$ cat config.mk
export PLATFORM = asap7
export DESIGN_NAME = serpent_subkey_store
export DESIGN_NICKNAME = d
export VERILOG_FILES = /design/src/rtl/serpent_pkg.sv /design/src/rtl/subkey_ram.sv /design/src/rtl/serpent_subkey_store.sv
export SDC_FILE = /design/constraint.sdc
export NUM_CORES = 2
export LEC_CHECK = 0
export BUFFER_PORTS_ARGS = -buffer_cell BUFx2_ASAP7_75t_R
export CAP_MARGIN = 40
export CORE_ASPECT_RATIO = 1.75
export CORE_UTILIZATION = 63
export CORNER = TC
export CTS_CLUSTER_SIZE = 12
export DETAILED_ROUTE_END_ITERATION = 10
export PLACE_DENSITY = 0.79
export SLEW_MARGIN = 40
export SYNTH_ARGS = -nofsm -noshare
export SYNTH_HDL_FRONTEND = slang
export SYNTH_MEMORY_MAX_BITS = 65536
export SYNTH_SLANG_ARGS = --single-unit
$ cat constraint.sdc
# times in ps, capacitances in fF
create_clock -name i_clk -period 710 [get_ports i_clk]
set_input_delay 106.5 -clock i_clk [delete_from_list [all_inputs] [get_ports i_clk]]
set_output_delay 106.5 -clock i_clk [all_outputs]
set_load 1 [all_outputs]
$ cat src/rtl/serpent_pkg.sv
// serpent_pkg: shared constants, state encoding and index stepping for the Serpent subkey store
package serpent_pkg;
  localparam int NUM_SUBKEYS = 33;
  localparam int SK_W = 128;
  localparam int ADDR_W = 6;
  localparam logic [ADDR_W-1:0] LAST_IDX = ADDR_W'(NUM_SUBKEYS - 1);
  typedef enum logic [2:0] {IDLE, LOADING, READY, STREAM, ZERO} state_e;
  function automatic logic [ADDR_W-1:0] step_idx(input logic [ADDR_W-1:0] i, input logic dec);
    return dec ? i - 1'b1 : i + 1'b1;
  endfunction
endpackage

$ cat src/rtl/subkey_ram.sv
// subkey_ram: 33x128 single-write, single-read RAM with registered read port and no reset
module subkey_ram
  import serpent_pkg::*;
(
  input  logic              i_clk,
  input  logic              i_we,
  input  logic [ADDR_W-1:0] i_waddr,
  input  logic [SK_W-1:0]   i_wdata,
  input  logic              i_re,
  input  logic [ADDR_W-1:0] i_raddr,
  output logic [SK_W-1:0]   o_rdata
);
  logic [SK_W-1:0] mem_q [NUM_SUBKEYS];
  logic [SK_W-1:0] rd_q;
  always_ff @(posedge i_clk) begin
    if (i_we) mem_q[i_waddr] <= i_wdata;
    if (i_re) rd_q <= mem_q[i_raddr];
  end
  assign o_rdata = rd_q;
endmodule

$ cat src/rtl/serpent_subkey_store.sv
// serpent_subkey_store: captures 33 Serpent subkeys and replays them ascending or descending.
// Define SUBKEY_STORE_ZEROIZE_EN to add the i_zeroize RAM sweep and o_zeroize_busy.
module serpent_subkey_store
  import serpent_pkg::*;
(
  input  logic              i_clk,
  input  logic              i_rst,
  input  logic              i_load_begin,
  input  logic              i_wr_valid,
  input  logic [ADDR_W-1:0] i_wr_addr,
  input  logic [SK_W-1:0]   i_wr_subkey,
  input  logic              i_seq_start,
  input  logic              i_seq_decrypt,
  output logic              o_sk_valid,
  input  logic              i_sk_ready,
  output logic [SK_W-1:0]   o_sk_data,
  output logic [ADDR_W-1:0] o_sk_index,
  output logic              o_sk_last,
  output logic              o_keys_ready,
`ifdef SUBKEY_STORE_ZEROIZE_EN
  input  logic              i_zeroize,
  output logic              o_zeroize_busy,
`endif
  output logic              o_err
);
  state_e state_q, state_d;
  logic [NUM_SUBKEYS-1:0] bitmap_q, bitmap_d;
  logic err_q, err_d, dec_q, dec_d;
  logic [ADDR_W-1:0] idx_q, idx_d, zidx_q, step, rd_addr, wr_addr;
  logic zero_go, in_zero, load, wr_ok, wr_err, seq_ok, seq_err, hs, last, we, re;
  logic [SK_W-1:0] rd_data, wr_data;
`ifdef SUBKEY_STORE_ZEROIZE_EN
  assign zero_go = i_zeroize;
  assign in_zero = state_q == ZERO;
  assign o_zeroize_busy = in_zero;
  always_ff @(posedge i_clk) begin
    if (i_rst) zidx_q <= '0;
    else zidx_q <= zero_go ? '0 : in_zero ? zidx_q + 1'b1 : zidx_q;
  end
`else
  assign zero_go = 1'b0;
  assign in_zero = 1'b0;
  assign zidx_q = '0;
`endif
  assign load = i_load_begin && !in_zero;
  assign wr_ok = i_wr_valid && !load && !in_zero && state_q == LOADING && i_wr_addr <= LAST_IDX;
  assign wr_err = i_wr_valid && !load && !in_zero && !wr_ok;
  assign seq_ok = i_seq_start && !load && state_q == READY;
  assign seq_err = i_seq_start && !load && !in_zero && state_q != READY;
  assign hs = o_sk_valid && i_sk_ready;
  assign last = idx_q == (dec_q ? '0 : LAST_IDX);
  assign step = step_idx(idx_q, dec_q);
  // Prefetch the next entry on each handshake so beats arrive back to back
  assign rd_addr = seq_ok ? (i_seq_decrypt ? LAST_IDX : '0) : step;
  assign re = seq_ok || (hs && !last);
  assign we = wr_ok || in_zero;
  assign wr_addr = in_zero ? zidx_q : i_wr_addr;
  assign wr_data = in_zero ? '0 : i_wr_subkey;
  always_comb begin
    state_d = state_q;
    unique case (state_q)
      LOADING: if (&bitmap_q) state_d = READY;
      READY:   if (seq_ok) state_d = STREAM;
      STREAM:  if (hs && last) state_d = READY;
      ZERO:    if (zidx_q == LAST_IDX) state_d = IDLE;
      default: ;
    endcase
    if (load) state_d = LOADING;
    if (zero_go) state_d = ZERO;
  end
  always_comb begin
    bitmap_d = (load || zero_go || in_zero) ? '0
             : wr_ok ? bitmap_q | (NUM_SUBKEYS'(1) << i_wr_addr) : bitmap_q;
    err_d = load ? 1'b0 : err_q | wr_err | seq_err;
    idx_d = seq_ok ? rd_addr : (hs && !last) ? step : idx_q;
    dec_d = seq_ok ? i_seq_decrypt : dec_q;
  end
  always_ff @(posedge i_clk) begin
    if (i_rst) begin
      state_q <= IDLE;
      bitmap_q <= '0;
      err_q <= 1'b0;
      idx_q <= '0;
      dec_q <= 1'b0;
    end else begin
      state_q <= state_d;
      bitmap_q <= bitmap_d;
      err_q <= err_d;
      idx_q <= idx_d;
      dec_q <= dec_d;
    end
  end
  subkey_ram u_ram (
    .i_clk   (i_clk),
    .i_we    (we),
    .i_waddr (wr_addr),
    .i_wdata (wr_data),
    .i_re    (re),
    .i_raddr (rd_addr),
    .o_rdata (rd_data)
  );
  assign o_sk_valid = state_q == STREAM;
  assign o_sk_data = o_sk_valid ? rd_data : '0;
  assign o_sk_index = o_sk_valid ? idx_q : '0;
  assign o_sk_last = o_sk_valid && last;
  assign o_keys_ready = state_q == READY || state_q == STREAM;
  assign o_err = err_q;
endmodule

==> Flow_metrics.wiki <==
{| class="wikitable"
! Metric !! Value
|-
| Leak Pwr || around 3.1 uW
|-
| Fin Setup TNS || 0 ps
|-
| Max-slew headroom || -6.19%
|-
| Detailed placer's ending HPWL || approximately 47000 um
|-
| Total setup buffers inserted after CTS || 0
|-
| Unique cell type count in the Yosys netlist || 37
|-
| Number of global-route vias before repair || between 150k and 200k
|-
| P_sw || approximately 3700 uW
|-
| Top achievable clock speed || approximately 1.6 GHz
|-
| Violated checks || slew limit
|-
| Final-stage net count || between 20k and 25k
|-
| Detail Route M3 WL || about 39000 um
|-
| First-pass DRT Iterations || 5
|-
| Die Y || a little over 90 um
|-
| Ant. Diodes || 0
|-
| Avg Vias per Cell || 9.32
|-
| Synth Instances || roughly 22k
|-
| Fraction of final layout cells with drive strength greater than 1 || between 10 and 15%
|-
| Final wirelength || between 70000 and 80000 um
|-
| Die outline width || roughly 53 um
|-
| Most common library cells after synthesis || AO21x1_ASAP7_75t_R (5448), NOR2x1_ASAP7_75t_R (4598), DFFHQNx1_ASAP7_75t_R (4395)
|-
| Initial drt markers || 6120
|-
| CTS tree || built
|-
| Post-Layout Cell Count || roughly 22k
|-
| Share of flip-flops with an asynchronous set or reset after synthesis || 0%
|-
| Combinational cell fraction of total power || ~7.0%
|-
| Max Cap Viol || 0
|-
| Area share of the largest cell type after synthesis || 44.5%
|-
| Clock sink count || between 4k and 5k
|-
| Die area || around 4900 um2
|-
| Most numerous cell in the Yosys netlist || AO21x1_ASAP7_75t_R
|-
| Clock latency at the later pin of the worst-skew pair || about 140 ps
|-
| Switching Share || between 20% and 30%
|-
| # hold bufs at CTS || 85
|-
| Type of the most critical hold path || in2reg
|-
| CTS-repair resized insts || 0
|-
| Clk pwr share || a little under half
|-
| Average footprint of a synthesized cell || between 0.1 and 0.15 um2
|-
| Clock-pin slew on the worst setup and hold paths || approximately 13 ps
|-
| Internal Dissipation || approximately 15000 uW
|-
| Fill cell total of the finished layout || approximately 22k
|-
| Total of buffers placed on input and output ports || approximately 280
|-
| Number of pins exceeding their max-slew limit in the final report || 20
|-
| Transition time of the tightest slew-check pin || 340 ps
|-
| Dominant cell type by area after synthesis || DFFHQNx1_ASAP7_75t_R
|-
| Largest vdd supply drop || between 4 and 5 mV
|-
| Worst endpoint data arrival time || between 700 and 800 ps
|-
| Clock Skews || 14.3 ps
|-
| Routed length on M2 || 24000 um
|-
| Critical path startpoint category || register
|-
| Layout Area Growth over Synthesis || 6.18%
|-
| Number of placement rows || 330
|-
| Kind of critical path || reg2reg
|-
| Highest routed layer || M7
|-
| Cells along the critical path || INVx4, FAx1, XNOR2x2, XNOR2x2, NAND2x2, BUFx10, BUFx24, AO221x1, OA211x2, NOR2x1, AO221x1, AO21x1
|-
| Maximum count of clock buffers along a single path || 4
|-
| CP max FO || 61
|-
| Worst Hold Margin || 31.4 ps
|-
| Count of boundary I/O pins || ~280
|-
| Sequential-to-total area share from yosys stat || around 45%
|-
| Final total power || approximately 19000 uW
|-
| RSZ-0062 raised after global routing || no
|-
| Dominant cells by area after synthesis || DFFHQNx1_ASAP7_75t_R (45%), AO21x1_ASAP7_75t_R (17%), NOR2x1_ASAP7_75t_R (14%)
|-
| Status || complete, but fails checks
|-
| Global-route wire length before repair || 112000 um
|-
| Period Utilization, post-route || around nine tenths
|-
| Post-layout min period || 636 ps
|-
| Post-route ant nets || 0
|-
| Average wire per cell in the routed design || roughly 3.6 um
|-
| Final Setup Violations || 0
|-
| Number of CTS-inserted buffers || 408
|-
| Final global-route overflow total || 0
|-
| Maximum cell stage delay along the critical path || 76 ps
|-
| Summed instance area of the synthesized netlist || 2880 um2
|-
| DRC || 0
|-
| Placed cell count || 21.4k
|-
| Vias post-DR || 205k
|-
| Starting density of the core || between 60 and 70%
|-
| Most used flip-flop cell after synthesis || DFFHQNx1_ASAP7_75t_R
|-
| Maximum number of pins on one net before global-route repair || approximately 140
|-
| Highest-delay cell along the critical path || DFFHQNx3_ASAP7_75t_R
|-
| Core region area || 4550 um2
|-
| Ratio of total power to cell area || ~6100 nW/um2
|-
| Syn Nets || roughly 22k
|-
| H-tree levels || 5
|-
| CTS Root Cell || BUFx24_ASAP7_75t_R
|-
| M4 routed wirelength || approximately 13000 um
|-
| Count of yosys warnings during synthesis || 1
|-
| Final Hold Fails || 0
|-
| Gpl congestion || ~0.60
|-
| Worst setup EP type || register
|-
| Flop pwr share || around 46%
|-
| All-Layer GR Usage || 18.5%
|-
| Data required time of the critical path || ~830 ps
|-
| Flip-flop and latch count after synthesis || ~4.4k
|}
-- placed cells by master (no fill, tap or decap), types with 6 or more instances in the layout --
cell type and count:
AO21x1_ASAP7_75t_R 5445, NOR2x1_ASAP7_75t_R 4598, DFFHQNx1_ASAP7_75t_R 4394, AND3x1_ASAP7_75t_R 807, OA211x2_ASAP7_75t_R 740, AO221x1_ASAP7_75t_R 673, AND2x2_ASAP7_75t_R 493, BUFx24_ASAP7_75t_R 455
BUFx3_ASAP7_75t_R 382, BUFx2_ASAP7_75t_R 376, INVx1_ASAP7_75t_R 338, NAND2x1_ASAP7_75t_R 294, AOI211x1_ASAP7_75t_R 269, OR3x1_ASAP7_75t_R 253, BUFx6f_ASAP7_75t_R 221, OA21x2_ASAP7_75t_R 217
OR4x1_ASAP7_75t_R 215, OAI21x1_ASAP7_75t_R 196, AND4x1_ASAP7_75t_R 100, AO22x1_ASAP7_75t_R 95, AOI221x1_ASAP7_75t_R 82, AOI21x1_ASAP7_75t_R 69, BUFx10_ASAP7_75t_R 65, BUFx16f_ASAP7_75t_R 39
AO32x1_ASAP7_75t_R 35, OA31x2_ASAP7_75t_R 32, AOI22x1_ASAP7_75t_R 19, OR2x2_ASAP7_75t_R 10, BUFx12f_ASAP7_75t_R 10, OAI22x1_ASAP7_75t_R 8, INVx8_ASAP7_75t_R 6
-- registers in the layout, summed over array words and instances (netlist names) --
name	cells
bitmap_q	33
dec_q	1
idx_q	6
o_err	1
state_q	2
u_ram.mem_q	4224
u_ram.o_rdata	128
-- stage by stage --
step | instance area (um2) | utilization (%) | worst slack [ps]
after floorplan | 2880 | - | 152
after global placement | 2830 | 62.2 | 94.2
after detailed placement | 2840 | 62.5 | 77.2
after CTS | 3030 | 66.7 | 37.8
after global routing | 3060 | 67.2 | 70.7
final | 3060 | 67.2 | 74.1
-- worst paths after layout --
kind	startpoint	to	slack, ps	cells past startpoint
worst max-delay path	idx_q[0]	u_ram.o_rdata[100]	74	12
worst min-delay path	i_wr_subkey[23]	u_ram.mem_q[19][23]	31	2
worst max register to register	idx_q[0]	u_ram.o_rdata[100]	74	12
worst min register to register	state_q[1]	state_q[1]	66	1
-- cell families after synthesis --
kind of cell / count (synthesis) / synth area share [%]
adder cells (fa/ha/maj): 1 / 0.00709
buffers and inverters: 2747 / 6.66
XOR/XNOR: 5 / 0.0279
AND/OR/NAND/NOR: 6785 / 20.8
flip-flops: 4395 / 44.5
AO/OA/AOI/OAI: 7883 / 28.0
-- worst max-delay path: cells and delay by family (launching register included) --
| kind | cells | cell delay (ps) |
|---|---|---|
| flip-flops | 1 | 76 |
| adder cells (fa/ha/maj) | 1 | 44 |
| AND/OR/NAND/NOR | 2 | 64 |
| buffers and inverters | 3 | 121 |
| XOR/XNOR | 2 | 100 |
| AO/OA/AOI/OAI | 4 | 135 |
-- cell type report --
class,count,area (um2),share of cell area (%)
multi-input combinational,14700,1410,46.0
clock buffer,429,183,5.98
tap,992,28.9,0.946
clock inverter,13,3.73,0.122
sequential,4395,1280,41.9
inverter,343,15.1,0.495
timing repair buffer,1125,139,4.54
-- power by group through the flow --
stage	Combinational (uW)	Sequential, uW	Clock (uW)
after floorplan	1190	8660	0
after global placement	1250	8700	0
after detailed placement	1270	8710	0
after CTS	1290	8520	8690
after global routing	1350	8540	8920
final	1300	8520	8710
-- routing by layer --
metal | GRT usage (%) | vias to the layer above
M1 | - | 73300
M2 | 41.0 | 112000
M3 | 39.7 | 17500
M4 | 5.61 | 1542
M5 | 3.29 | 33
M6 | 0.179 | 8
M7 | 0.0484 | -
Power figures use the tool's default switching activity.
